==> config.mk <==
export PLATFORM = ihp-sg13g2
export DESIGN_NAME = monkey_state_ctrl
export DESIGN_NICKNAME = d
export VERILOG_FILES = /design/src/rtl/monkey_state_ctrl.sv
export SDC_FILE = /design/constraint.sdc
export NUM_CORES = 1
export LEC_CHECK = 0
export BUFFER_PORTS_ARGS = -buffer_cell sg13g2_buf_2
export CORE_AREA = 18 18 81 84
export DETAILED_ROUTE_END_ITERATION = 16
export DIE_AREA = 0 0 99 102
export PLACE_DENSITY_LB_ADDON = 0.05
export SKIP_LAST_GASP = 1
export SLEW_MARGIN = 20
export SYNTH_ARGS = -nofsm -noshare
export SYNTH_HDL_FRONTEND = slang
export SYNTH_SLANG_ARGS = --single-unit
==> constraint.sdc <==
create_clock -name clk -period 1.3 [get_ports clk]
set_input_delay 0.26 -clock clk [delete_from_list [all_inputs] [get_ports clk]]
set_output_delay 0.26 -clock clk [all_outputs]
set_load 0.02 [all_outputs]
==> src/rtl/monkey_state_ctrl.sv <==
// Monkey game-state controller: spawn, play, airborne, dying and game-over
// sequencing. Also gates keyboard keys to the movement block and tracks lives.
`timescale 1ns / 1ps
module monkey_state_ctrl #(
  parameter int unsigned START_LIVES  = 3,
  parameter int unsigned DEATH_FRAMES = 60,
  parameter int          FALL_LIMIT_Y = 440
) (
  input  logic               clk,
  input  logic               resetN,
  input  logic               startOfFrame,
  input  logic               startGame,
  input  logic               leftPressed,
  input  logic               rightPressed,
  input  logic               upPressed,
  input  logic               downPressed,
  input  logic               onRope,
  input  logic               onBlock,
  input  logic               hazardHit,
  input  logic signed [10:0] topLeftY,
  output logic               leftOut,
  output logic               rightOut,
  output logic               upOut,
  output logic               downOut,
  output logic               moveResetN,
  output logic [1:0]         lives,
  output logic               gameOver,
  output logic [2:0]         state
);

  // Wide enough to hold DEATH_FRAMES itself, never narrower than 6 bits.
  localparam int unsigned CntBits =
      ($clog2(DEATH_FRAMES + 1) > 6) ? $clog2(DEATH_FRAMES + 1) : 6;
  localparam logic [CntBits-1:0] LastFrame  = CntBits'(DEATH_FRAMES - 1);
  localparam logic [1:0]         StartLives = 2'(START_LIVES);
  localparam logic signed [10:0] FallLimit  = 11'(FALL_LIMIT_Y);

  typedef enum logic [2:0] {
    StIdle     = 3'd0,
    StSpawn    = 3'd1,
    StPlay     = 3'd2,
    StAir      = 3'd3,
    StDying    = 3'd4,
    StGameOver = 3'd5
  } stateT;

  stateT              stateQ;
  stateT              stateNext;
  logic [1:0]         livesQ;
  logic [CntBits-1:0] frameCnt;
  logic               upArmed;
  logic               upGate;
  logic               footing;
  logic               fellOff;
  logic               deathDone;

  assign footing   = onRope | onBlock;
  assign fellOff   = topLeftY > FallLimit;
  // The frame pulse that brings the counter up to DEATH_FRAMES ends DYING.
  assign deathDone = startOfFrame && (frameCnt >= LastFrame);

  // Next-state decode; hazard beats every other transition in PLAY/AIR.
  always_comb begin
    stateNext = stateQ;
    case (stateQ)
      StIdle:     if (startGame) stateNext = StSpawn;
      StSpawn:    if (startOfFrame) stateNext = StPlay;
      StPlay: begin
        if (hazardHit) stateNext = StDying;
        else if (startOfFrame && !footing) stateNext = StAir;
      end
      StAir: begin
        if (hazardHit) stateNext = StDying;
        else if (startOfFrame) begin
          if (footing) stateNext = StPlay;
          else if (fellOff) stateNext = StDying;
        end
      end
      StDying:    if (deathDone) stateNext = (livesQ == 2'd0) ? StGameOver : StSpawn;
      StGameOver: if (startGame) stateNext = StSpawn;
      default:    stateNext = StIdle;
    endcase
  end

  // Up passes while armed, or always on a rope so climbing is not throttled.
  always_comb begin
    upGate = upPressed & (onRope | upArmed) & (stateNext == StPlay);
  end

  // State, lives, death timer, jump arming and registered outputs.
  always_ff @(posedge clk or negedge resetN) begin
    if (!resetN) begin
      stateQ     <= StIdle;
      livesQ     <= StartLives;
      frameCnt   <= '0;
      upArmed    <= 1'b1;
      leftOut    <= 1'b0;
      rightOut   <= 1'b0;
      upOut      <= 1'b0;
      downOut    <= 1'b0;
      moveResetN <= 1'b0;
      gameOver   <= 1'b0;
    end else begin
      stateQ <= stateNext;

      if (stateNext == StDying && stateQ != StDying) begin
        livesQ   <= (livesQ == 2'd0) ? 2'd0 : livesQ - 2'd1;
        frameCnt <= '0;
      end else if (stateQ == StDying && startOfFrame) begin
        frameCnt <= frameCnt + 1'b1;
      end
      if (stateQ == StGameOver && stateNext == StSpawn) livesQ <= StartLives;

      if (upGate && onBlock && !onRope) upArmed <= 1'b0;
      else if (!upPressed)              upArmed <= 1'b1;

      // Outputs are decoded from the state being entered so they line up with it.
      leftOut    <= leftPressed  & ((stateNext == StPlay) | (stateNext == StAir));
      rightOut   <= rightPressed & ((stateNext == StPlay) | (stateNext == StAir));
      downOut    <= downPressed  & (stateNext == StPlay);
      upOut      <= upGate;
      moveResetN <= (stateNext == StPlay) | (stateNext == StAir) | (stateNext == StDying);
      gameOver   <= (stateNext == StGameOver);
    end
  end

  assign lives = livesQ;
  assign state = stateQ;

endmodule

Word-level counts from Yosys, hierarchy flattened
Cells that the tools add are included.
{"block": "totals", "register_bits": 18, "word_cells": 67, "ram_bits": 0, "latch_bits": 0, "output_inout_bits": 11, "mem_count": 0, "inputBits": 22, "mem_bits_ro": 0}
{"block": "op_classes", "div": 0, "muxes": 18, "reduce_logical": 14, "n_bitwise": 9, "order_cmp": 2, "eq_ne": 12, "multipliers": 0, "add_sub_neg": 2, "shifts": 0}
{"operator": "$mux 3", "count": 10}
{"operator": "$pmux 3 s5", "count": 1}
{"operator": "$eq 3x2->1 const B", "count": 4}
{"operator": "$eq 3x3->1 const B", "count": 4}
{"operator": "$mux 6", "count": 2}
{"operator": "$gt 11x10->1 const B", "count": 1}
{"operator": "$logic_and 1x1->1", "count": 7}
{"operator": "$add 6x1->6 const B", "count": 1}
{"operator": "$eq 3x1->1 const B", "count": 2}
{"operator": "$ge 6x6->1 const B", "count": 1}
{"operator": "$mux 2", "count": 3}
{"operator": "$and 1x1->1", "count": 5}
{"operator": "$or 1x1->1", "count": 4}
{"operator": "$reduce_bool 2->1", "count": 2}
{"operator": "$logic_not 3->1", "count": 1}
{"operator": "$ne 3x3->1 const B", "count": 1}
{"operator": "$logic_not 1->1", "count": 2}
{"operator": "$logic_not 2->1", "count": 1}
{"operator": "$mux 1", "count": 2}
{"operator": "$ne 2x1->1 const B", "count": 1}
{"operator": "$reduce_or 2->1", "count": 1}
{"operator": "$sub 2x1->2 const B", "count": 1}

Logic depth before layout (Yosys ltp)
Gate-level depths: netlist of the first run.
{"block": "depth", "ltp_word": 11, "ltp_mapped": 8, "depth_no_buf": 6}

Worst setup path before layout of the first run
OpenSTA, ideal clock, no wires.
{"block": "synth_timing", "path_kind": "reg-to-reg", "start": "register stateQ[2] (netlist: state[2])", "end": "register frameCnt[0]", "t_arrival_ns": 1.046, "n_path_buf": 2, "setup_time_ns": 0.119, "stages_incl_launch_ff": 9, "required_time_ns": 1.181, "setup_slack_ns": 0.135, "period_less_slack_ns": 1.165, "cell_sequence": "dfrbpq_1 nor2b_2 and2_1 buf_2 nand2_1 nand3_1 buf_2 a21oi_2 a21o_1"}
{"block": "synth_between", "elab_chain_cells": 8, "word_cells_on_any_way": 23, "classes_between": "eq/ne (7); mux (11); reduce/logical (5)"}
{"element": "start: declaration", "line": "47", "text": "stateT stateQ;"}
{"element": "start signal: assignment", "line": "93", "text": "stateQ <= StIdle;"}
{"element": "start signal: assignment", "line": "104", "text": "stateQ <= stateNext;"}
{"element": "$mux 3", "line": "76", "text": "else if (fellOff) stateNext = StDying;"}
{"element": "$mux 3", "line": "75", "text": "if (footing) stateNext = StPlay;"}
{"element": "$mux 3", "line": "74", "text": "else if (startOfFrame) begin"}
{"element": "$mux 3", "line": "73", "text": "if (hazardHit) stateNext = StDying;"}
{"element": "$pmux 3 s5 (*)", "line": "65", "text": "case (stateQ)"}
{"element": "named net stateNext[2]", "line": "48", "text": "stateT stateNext;"}
{"element": "$eq 3x3->1 (*)", "line": "106", "text": "if (stateNext == StDying && stateQ != StDying) begin"}
{"element": "$logic_and 1x1->1 (*)", "line": "106"}
{"element": "$mux 6 or $reduce_bool 2->1 (tied branches)"}
{"element": "end signal: assignment", "line": "110", "text": "frameCnt <= frameCnt + 1'b1;"}
{"element": "end: declaration", "line": "50", "text": "logic [CntBits-1:0] frameCnt;"}
The timed path passes the listed nets; every way through them passes the cells marked *.
A chain may end at the register's enable or synchronous reset.

Worst setup path in the final report of the first run
{"block": "layout_timing", "start": "register frameCnt[1]", "end": "register upArmed"}
{"block": "layout_between", "elab_chain_cells": 9, "word_cells_on_any_way": 10, "classes_between": "order compare (1); eq/ne (2); mux (3); bitwise (1); reduce/logical (3)"}
{"element": "$ge 6x6->1 (*)", "line": "60", "text": "assign deathDone = startOfFrame && (frameCnt >= LastFrame);"}
{"element": "$logic_and 1x1->1 (*)", "line": "60"}
{"element": "$mux 3 (*)", "line": "79", "text": "StDying: if (deathDone) stateNext = (livesQ == 2'd0) ? StGameOver : StSpawn;"}
{"element": "$pmux 3 s5 (*)", "line": "65"}
{"element": "$eq 3x2->1 (*)", "line": "87", "text": "upGate = upPressed & (onRope | upArmed) & (stateNext == StPlay);"}
{"element": "$and 1x1->1 (*)", "line": "87"}
{"element": "$logic_and 1x1->1 (*) (2 in a row)", "line": "114", "text": "if (upGate && onBlock && !onRope) upArmed <= 1'b0;"}
{"element": "$ne 2x1->1 (no line) or $mux 1 (tied branches)"}
{"element": "end signal: assignment", "line": "96", "text": "upArmed <= 1'b1;"}
{"element": "end signal: assignment", "line": "114"}
{"element": "end signal: assignment", "line": "115", "text": "else if (!upPressed) upArmed <= 1'b1;"}
{"element": "end: declaration", "line": "51", "text": "logic upArmed;"}
Mark *: on every way between the ends. The rest lies on a longest branch, timed or not.

==> results.txt, run 1 <==
GPL Wtd Cong: 0.4590
final WL: 3775 um
Reg2Reg Depth: 6
Hold Fails Final Rpt: 0
CTS tree: built
WS Path Type: flop to flop
total number of vias: 994
Final ANT Viol Nets: 0
worst-case clock buffer depth: 2
H-tree depth: 2
1st-iter DRT viols: 90
TritonRoute pass-1 iters: 4
FP Rows: 17
Slew Limit Fails: 0
area grow syn2layout: 20.57%
RR Startpoint: frameCnt[1]$_DFFE_PN0P_
share of layout cells above drive strength 1: 0.2542
Tmin final: 1172 ps
Metal4 wire len: 14 um
synthesized net count: 152
R2R Setup Slk: 130 ps
Vias/cell: 5.616
status: complete, no violations
number of I/O pins: 33
Clk Latency, worst-skew pair: 190 ps
die area: 10100 um^2
total grt overflow: 0
Max Clock Skew: 6.493 ps
max_slew headroom: 0.8957
syn avg cell area: 14.79 um^2
CP Max Fanout: 6
period utilization: 0.9015
Fin Hold WS: 219.8 ps
Seq/Total Area, Yosys: 0.4585
Metal2 WL: 2104 um
chip height: 102 um
number of global-route vias before repair: 1006
reg2reg end: upArmed$_DFFE_PN1P_
Routed WL per cell: 21.33 um
Total GRT Usage: 0.05476
RSZ-0062 raised after global routing: no
diode count: 0
pins over their fanout limit: 0
standby leakage power: 112.6 nW
actual slew at the worst max-slew pin: 261.5 ps
Tapcells: 0
Root Buffer: buf_2
Starting Density: 0.4796
Synth Cell Area: 1923 um^2
FILL cells: 241
max frequency: 0.8533 GHz
Clock transition at path regs: 50 ps
Post-route DRC: 0
detailed placer's ending HPWL: 3049 um
Die Span X: 99 um
Req. time, crit path: 1360 ps
port bufs: 32
Hold Path End: downOut$_DFF_PN0_
routed wl Metal3: 1656 um
first-pass GRT wire length: 6026 um
Final setup viols: 0
Max Cap Viol: 0
largest net degree at the start of global routing: 9
CTS sink cnt: 18
startpoint types: flop
Peak VDD IR: 0.004444 V
synthesized flop and latch total: 18
WP data arrival: 1230 ps
Gate Count Post-Synth: 130
hold path depth: 3
Hold/Removal Path Class: input pin to flop
core footprint: 4010 um^2
pwr dens: 889.2 nW/um^2
Hold Crit Start: downPressed
fin cells: 177
post-placement cell count: 167
Synth cell types: 26
CP endpoint kind: flop
Yosys Warn Count: 1
total design power: 0.002062 W
initial antenna violation count: 0
CTS Buf Count: 5
NumNets Final: 199
-- cell usage in the layout, fill, tap and decap left out --
master	count
dfrbpq_2	2
nand4_1	4
or2_1	3
nand3_1	7
dfrbpq_1	16
a221oi_1	1
mux2_1	1
nor4_2	1
a22oi_1	5
nand3b_1	2
buf_1	10
a21oi_2	1
nor2_1	10
a21o_1	8
inv_1	17
nor2_2	1
nor2b_2	2
and4_1	1
nand2b_1	7
a21oi_1	6
and2_1	1
buf_2	37
nor4_1	2
o21ai_1	13
nor2b_1	6
buf_4	1
nor3_1	1
nand2_1	11
-- worst max-delay path: stages (launching register included) --
cell and delay, ps:
dfrbpq_1 230, a21o_1 150, nand4_1 60, nand4_1 170, nor2_2 190, nand2b_1 130
o21ai_1 110
-- final cells by class --
cell class	instances	area, um^2	share of cell area
clock buffers	5	45.36	0.01956
clock inverters	2	10.89	0.004695
inverters	15	81.65	0.03521
multi-input cells	94	918.1	0.3959
flip-flops and latches	18	885.4	0.3818
repair buffers	43	377.4	0.1628
-- state kept, by name, indices dropped and copies added, names as in the netlist --
register / cells
moveResetN: 1
downOut: 1
lives: 2
leftOut: 1
upArmed: 1
upOut: 1
state: 3
frameCnt: 6
rightOut: 1
gameOver: 1
-- kinds of logic (layout without fill, tap and decap cells) --
family | after synthesis | count (layout) | share of synthesized area
AOI/OAI and AO/OA | 34 | 34 | 0.1858
muxes | 1 | 1 | 0.009435
and+or+nand+nor | 59 | 59 | 0.2821
buffers and inverters | 18 | 65 | 0.06416
DFF | 18 | 18 | 0.4585
-- what timing repair did --
action,CTS,global route
setup buffers,0,3
resized for setup,0,2
setup endpoints to repair,0,13
hold buffers,0,0
-- report_power, final --
part,internal (W),switching [W]
Clock,0.0000811,0.000123
Sequential,0.000986,0.0000893
Combinational,0.000340,0.000442
Total,0.00141,0.000654
-- worst max-delay path by stage --
| stage | end | slack (ps) | cells after the start | start |
|---|---|---|---|---|
| 5_1_grt | frameCnt[5]$_DFFE_PN0P_ | 0.02 | 6 | state[2]$_DFF_PN0_ |
| 4_1_cts | frameCnt[1]$_DFFE_PN0P_ | 60 | 6 | state[1]$_DFF_PN0_ |
| 6_report | upArmed$_DFFE_PN1P_ | 130 | 6 | frameCnt[1]$_DFFE_PN0P_ |
| 2_1_floorplan | frameCnt[0]$_DFFE_PN0P_ | 140 | 8 | state[2]$_DFF_PN0_ |
| 3_3_place_gp | frameCnt[5]$_DFFE_PN0P_ | -30 | 7 | topLeftY[2] |
| 3_5_place_dp | frameCnt[5]$_DFFE_PN0P_ | -50 | 7 | topLeftY[5] |
-- routing by layer --
layer | track usage | part of all wire | vias to the layer above
Metal2 | 0.1396 | 0.56 | 436
Metal1 | - | - | 554
Metal5 | 0 | 0 | -
Metal3 | 0.08473 | 0.44 | 4
Metal4 | 0 | 0.0037 | 0
-- per-stage QoR --
step	util	cell area (um^2)	setup TNS, ps	setup slack, ps
2_1_floorplan	-	1923	0	135.3
3_3_place_gp	0.5561	2230	-117.0	-27.37
3_5_place_dp	0.5561	2230	-408.7	-54.82
4_1_cts	0.5701	2286	0	59.01
5_1_grt	0.5783	2319	0	0.02165
6_report	0.5783	2319	0	128.0
-- Yosys cell counts --
cell       n  area share
nor4_1     2       0.011
and2_1     1      0.0047
a221oi_1   1      0.0075
mux2_1     1      0.0094
nand3_1    7       0.033
buf_8      1       0.012
nor3_1     1      0.0047
nand2_1   11       0.042
nand4_1    4       0.023
nor2_2     1      0.0057
nor2b_2    2       0.013
or2_1      3       0.014
a21o_1     8       0.053
a22oi_1    5       0.028
nand2b_1   7       0.033
dfrbpq_1  18        0.46
nor4_2     1       0.011
nand3b_1   2       0.013
a21oi_2    1      0.0075
and4_1     1      0.0075
nor2_1    10       0.038
buf_2      2      0.0094
o21ai_1   13       0.061
a21oi_1    6       0.028
nor2b_1    6       0.028
inv_1     15       0.042
Note: power is estimated with default switching activity, not from simulation.
==> inputs of run 2 (changes only) <==
--- a/config.mk
+++ b/config.mk
@@ -10,6 +10,7 @@
 export DETAILED_ROUTE_END_ITERATION = 16
 export DIE_AREA = 0 0 99 102
 export PLACE_DENSITY_LB_ADDON = 0.05
+export REMOVE_ABC_BUFFERS = 1
 export SKIP_LAST_GASP = 1
 export SLEW_MARGIN = 20
 export SYNTH_ARGS = -nofsm -noshare
==> run 2 against run 1 <==
Global-route usage is essentially flat. Clock skew decreased by 2.1 ps. Die area unchanged. Critical path depth unchanged. Final area is 0.63% higher. Register-to-register slack worse by 40 ps. Combinational power up 0.9%. Setup slack got worse by 41 ps. Via count grew 6.0%. Sequential share of layout area fell by 0.32 points. Sequential cell count unchanged. First-iteration DRC count up 40%.
==> results.txt, run 2 (synthesis gave the netlist of run 1 again) <==
Slew Limit Fails: 0 (unchanged)
Top reg by flops: frameCnt (unchanged)
Routed WL per cell: 22.32 um (was 21.33 um)
Starting Density: 0.4796 (unchanged)
Tapcells: 0 (unchanged)
startpoint types: flop (unchanged)
Total GRT Usage: 0.05517 (was 0.05476)
Largest register FFs: 6 (unchanged)
diode count: 0 (unchanged)
worst-case clock buffer depth: 2 (unchanged)
max_slew headroom: 0.9009 (was 0.8957)
largest net degree at the start of global routing: 9 (unchanged)
Root Buffer: buf_2 (unchanged)
CP Max Fanout: 8 (was 6)
pwr dens: 885.5 nW/um^2 (was 889.2 nW/um^2)
Clock transition at path regs: 60 ps (was 50 ps)
Peak VDD IR: 0.006720 V (was 0.004444 V)
crit path to: frameCnt[3]$_DFFE_PN0P_ (was upArmed$_DFFE_PN1P_)
R2R Setup Slk: 90 ps (was 130 ps)
Final ANT Viol Nets: 0 (unchanged)
number of global-route vias before repair: 1073 (was 1006)
NumNets Final: 202 (was 199)
standby leakage power: 113.9 nW (was 112.6 nW)
Tmin final: 1213 ps (was 1172 ps)
Max Cap Viol: 0 (unchanged)
CTS Buf Count: 5 (unchanged)
Final setup viols: 0 (unchanged)
RR Startpoint: state[1]$_DFF_PN0_ (was frameCnt[1]$_DFFE_PN0P_)
Hold Fails Final Rpt: 0 (unchanged)
FILL cells: 234 (was 241)
final worst-path setup slack: 87.09 ps (was 128.0 ps)
hold buffer count at CTS: 0 (unchanged)
FP Rows: 17 (unchanged)
port bufs: 32 (unchanged)
share of layout cells above drive strength 1: 0.2444 (was 0.2542)
first-pass GRT wire length: 6321 um (was 6026 um)
CP endpoint kind: flop (unchanged)
die area: 10100 um^2 (unchanged)
placed cell area: 2230 um^2 (unchanged)
pins over their fanout limit: 0 (unchanged)
detailed placer's ending HPWL: 3158 um (was 3049 um)
total grt overflow: 0 (unchanged)
Hold/Removal Path Class: input pin to flop (unchanged)
WP depth: 6 (unchanged)
Buf/Inv on CP: 0 (unchanged)
reg2reg end: frameCnt[3]$_DFFE_PN0P_ (was upArmed$_DFFE_PN1P_)
actual slew at the worst max-slew pin: 248.6 ps (was 261.5 ps)
period utilization: 0.9330 (was 0.9015)
Req. time, crit path: 1350 ps (was 1360 ps)
utilization after layout: 0.5819 (was 0.5783)
status: complete, no violations (unchanged)
Max Clock Skew: 4.434 ps (was 6.493 ps)
Post-route DRC: 0 (unchanged)
Clk Latency, worst-skew pair: 180 ps (was 190 ps)
design area: 2333 um^2 (was 2319 um^2)
Fin Hold WS: 219.4 ps (was 219.8 ps)
slowest CP cell: dfrbpq_1 (unchanged)
commonest non-fill, non-tap cell in the layout: buf_2 (unchanged)
CTS sink cnt: 18 (unchanged)
CP peak stage delay: 260 ps (was 230 ps)
setup TNS: 0 ps (unchanged)
WS Path Type: flop to flop (unchanged)
area grow syn2layout: 21.32% (was 20.57%)
CTS tree: built (unchanged)
critical-path cell list: nor2b_2 -> nand2_1 -> nor4_2 -> nor2_2 -> a21o_1 -> o21ai_1 (was a21o_1 -> nand4_1 -> nand4_1 -> nor2_2 -> nand2b_1 -> o21ai_1)
number of I/O pins: 33 (unchanged)
1st-iter DRT viols: 126 (was 90)
WP data arrival: 1260 ps (was 1230 ps)
Critical Path Source: state[1]$_DFF_PN0_ (was frameCnt[1]$_DFFE_PN0P_)
Die Span X: 99 um (unchanged)
max frequency: 0.8245 GHz (was 0.8533 GHz)
pre-CTS setup slack: -80.60 ps (was -54.82 ps)
core footprint: 4010 um^2 (unchanged)
TritonRoute pass-1 iters: 4 (unchanged)
GPL Wtd Cong: 0.4779 (was 0.4590)
highest-count cells in the layout ignoring fill and taps: buf_2, dfrbpq_1, inv_1 (was buf_2, inv_1, dfrbpq_1)
chip height: 102 um (unchanged)
initial antenna violation count: 0 (unchanged)
Reg2Reg Depth: 6 (unchanged)
final WL: 4018 um (was 3775 um)
Vias/cell: 5.856 (was 5.616)
CP top delay family: simple AND/OR/NAND/NOR gates (unchanged)
H-tree depth: 2 (unchanged)
RSZ-0062 raised after global routing: yes (was no)
total number of vias: 1054 (was 994)
[run 2: where the power goes]
group          switching, W  internal [W]
combinational      0.000457      0.000332
sequential        0.0000920      0.000983
clock              0.000121     0.0000811
total              0.000670       0.00140
[run 2: final cells by class]
cell class              count  area (um^2)  area share
repair buffers             46        391.9      0.1680
multi-input cells          94        918.1      0.3935
clock buffers               5        45.36     0.01944
flip-flops and latches     18        883.6      0.3787
inverters                  15        83.46     0.03577
clock inverters             2        10.89    0.004666
[run 2: stage by stage]
step,total power (W),instances
after detailed placement,0.001838,167
final,0.002066,180
after global placement,0.001818,167
after floorplan,0.001563,127
after global routing,0.002198,180
after CTS,0.002033,174
[run 2: how the worst min path moves through the flow]
stage                                    from                   to  slack (ps)  cells past startpoint
after detailed placement  upArmed$_DFFE_PN1P_  upArmed$_DFFE_PN1P_         280                      2
after global placement    upArmed$_DFFE_PN1P_  upArmed$_DFFE_PN1P_         280                      2
after CTS                         downPressed    downOut$_DFF_PN0_         220                      3
after global routing              downPressed    downOut$_DFF_PN0_         200                      3
final                             downPressed    downOut$_DFF_PN0_         220                      3
after floorplan           upArmed$_DFFE_PN1P_  upArmed$_DFFE_PN1P_         260                      2
[run 2: repair_timing]
item,CTS,global route
endpoints found under the setup margin,0,11
resized for setup,0,2
setup buffers,0,6
[run 2: worst min-delay path, stage by stage]
cell and delay [ps]:
buf_2 60, inv_1 30, nor2_1 30
[run 2: per-layer routing]
layer	global-route usage	wire length, um
Metal5	0	0
Metal4	0	95
Metal3	0.08733	1774
Metal2	0.1382	2148
==> inputs of run 3 (changes only) <==
--- a/config.mk
+++ b/config.mk
@@ -6,9 +6,9 @@
 export NUM_CORES = 1
 export LEC_CHECK = 0
 export BUFFER_PORTS_ARGS = -buffer_cell sg13g2_buf_2
-export CORE_AREA = 18 18 81 84
+export CORE_MARGIN = 18
+export CORE_UTILIZATION = 50
 export DETAILED_ROUTE_END_ITERATION = 16
-export DIE_AREA = 0 0 99 102
 export PLACE_DENSITY_LB_ADDON = 0.05
 export REMOVE_ABC_BUFFERS = 1
 export SKIP_LAST_GASP = 1
==> run 3 against run 2 <==
Clock power decreased by 2%. Combinational power is 4.1% lower. Via count is 6.2% lower. Critical path type unchanged. Highest routed layer unchanged.
==> results.txt, run 3 (synthesis gave the netlist of run 1 again) <==
Clock transition at path regs: 60 ps (about the same)
Vias/cell: 5.525 (was 5.856)
first-pass GRT wire length: 6242 um (was 6321 um)
FILL cells: 208 (was 234)
worst-case clock buffer depth: 2 (unchanged)
CP Max Fanout: 7 (was 8)
CP peak stage delay: 240 ps (was 260 ps)
share of layout cells above drive strength 1: 0.2458 (was 0.2444)
diode count: 0 (unchanged)
1st-iter DRT viols: 61 (was 126)
CP endpoint kind: flop (unchanged)
commonest non-fill, non-tap cell in the layout: buf_2 (unchanged)
pins over their fanout limit: 0 (unchanged)
number of I/O pins: 33 (unchanged)
chip height: 98.02 um (was 102 um)
Tmin final: 1194 ps (was 1213 ps)
Max Clock Skew: 8.250 ps (was 4.434 ps)
Top reg by flops: frameCnt (unchanged)
Fin Hold WS: 220.6 ps (was 219.4 ps)
standby leakage power: 97.20 nW (was 113.9 nW)
total number of vias: 989 (was 1054)
detailed placer's ending HPWL: 3126 um (was 3158 um)
multi-input logic area: 918.1 um^2 (unchanged)
register cell area after layout: 883.6 um^2 (unchanged)
port bufs: 32 (unchanged)
initial antenna violation count: 0 (unchanged)
pre-CTS setup slack: -26.97 ps (was -80.60 ps)
Clk Latency, worst-skew pair: 190 ps (was 180 ps)
WP data arrival: 1280 ps (was 1260 ps)
Routed WL per cell: 21.26 um (was 22.32 um)
Peak VDD IR: 0.006628 V (was 0.006720 V)
status: complete, no violations (unchanged)
largest net degree at the start of global routing: 9 (unchanged)
WS Path Type: flop to flop (unchanged)
pwr dens: 877.6 nW/um^2 (was 885.5 nW/um^2)
area grow syn2layout: 20.94% (was 21.32%)
Post-route DRC: 0 (unchanged)
Max Cap Viol: 0 (unchanged)
final WL: 3805 um (was 4018 um)
Total GRT Usage: 0.06168 (was 0.05517)
critical-path cell list: buf_1 -> nand2b_1 -> nor4_1 -> o21ai_1 -> nand3_1 -> a21oi_2 -> a21o_1 (was nor2b_2 -> nand2_1 -> nor4_2 -> nor2_2 -> a21o_1 -> o21ai_1)
Hold Fails Final Rpt: 0 (unchanged)
number of global-route vias before repair: 1047 (was 1073)
Largest register FFs: 6 (unchanged)
max frequency: 0.8373 GHz (was 0.8245 GHz)
Hold/Removal Path Class: input pin to flop (unchanged)
Root Buffer: buf_2 (unchanged)
Slew Limit Fails: 0 (unchanged)
H-tree depth: 2 (unchanged)
highest-count cells in the layout ignoring fill and taps: buf_2, inv_1, dfrbpq_1 (was buf_2, dfrbpq_1, inv_1)
actual slew at the worst max-slew pin: 244.2 ps (was 248.6 ps)
GPL Wtd Cong: 0.4696 (was 0.4779)
core footprint: 3716 um^2 (was 4010 um^2)
final worst-path setup slack: 105.7 ps (was 87.09 ps)
Tapcells: 0 (unchanged)
slowest CP cell: dfrbpq_1 (unchanged)
Starting Density: 0.5176 (was 0.4796)
FP Rows: 16 (was 17)
Die Span X: 98.02 um (was 99 um)
period utilization: 0.9187 (was 0.9330)
hold buffer count at CTS: 0 (unchanged)
max_slew headroom: 0.9026 (was 0.9009)
TritonRoute pass-1 iters: 4 (unchanged)
Req. time, crit path: 1380 ps (was 1350 ps)
die area: 9608 um^2 (was 10100 um^2)
NumNets Final: 201 (was 202)
CTS Buf Count: 5 (unchanged)
CTS sink cnt: 18 (unchanged)
Final ANT Viol Nets: 0 (unchanged)
Final setup viols: 0 (unchanged)
startpoint types: flop (unchanged)
CTS tree: built (unchanged)
total grt overflow: 0 (unchanged)
-- run 3: worst paths after layout --
path                                      endpoint  slack (ps)  depth (start not counted)                start
max in group asynchronous          upOut$_DFF_PN0_         730                          2               resetN
setup / recovery           frameCnt[2]$_DFFE_PN0P_         110                          7   state[1]$_DFF_PN0_
hold / removal                  rightOut$_DFF_PN0_         220                          2         rightPressed
min in group asynchronous  frameCnt[5]$_DFFE_PN0P_         310                          1               resetN
hold reg to reg                upArmed$_DFFE_PN1P_         290                          2  upArmed$_DFFE_PN1P_
setup reg to reg           frameCnt[2]$_DFFE_PN0P_         110                          7   state[1]$_DFF_PN0_
-- run 3: timing repair --
action	CTS	global route
setup buffers	0	3
setup endpoints to repair	0	12
gates resized for setup	0	1
-- run 3: worst max-delay path: cells and delay by family (launching register included) --
kind            cells  cell delay [ps]
flops               1              240
buf+inv             1              140
simple gates        3              380
compound gates      3              340
-- run 3: where the power goes --
| group | internal, W | total (W) | switching, W |
|---|---|---|---|
| sequential | 0.000984 | 0.00109 | 0.000102 |
| clock | 0.0000809 | 0.000198 | 0.000117 |
| combinational | 0.000325 | 0.000757 | 0.000432 |
| total | 0.00139 | 0.00204 | 0.000651 |
-- run 3: per-layer routing --
metal   vias up  track usage  wire length (um)
Metal5        -            0                 0
Metal4        0            0                29
Metal3       10      0.08588              1455
Metal2      421       0.1725              2320
Metal1      558            -                 -
-- run 3: cell type report --
| cell class | count | share of cell area |
|---|---|---|
| clock buffers | 5 | 0.01950 |
| inverters | 15 | 0.03510 |
| clock inverters | 2 | 0.004680 |
| flip-flops and latches | 18 | 0.3799 |
| multi-input cells | 94 | 0.3947 |
| repair buffers | 45 | 0.1661 |
-- run 3: metrics by stage --
step | instance area (um^2) | utilization | cells | setup TNS (ps) | power [W]
6_report | 2326 | 0.6260 | 179 | 0 | 0.002041
3_3_place_gp | 2246 | 0.6045 | 169 | 0 | 0.001818
4_1_cts | 2302 | 0.6196 | 176 | 0 | 0.002031
3_5_place_dp | 2246 | 0.6045 | 169 | -151.3 | 0.001838
5_1_grt | 2326 | 0.6260 | 179 | -1.447 | 0.002194
2_1_floorplan | 1882 | - | 127 | 0 | 0.001563
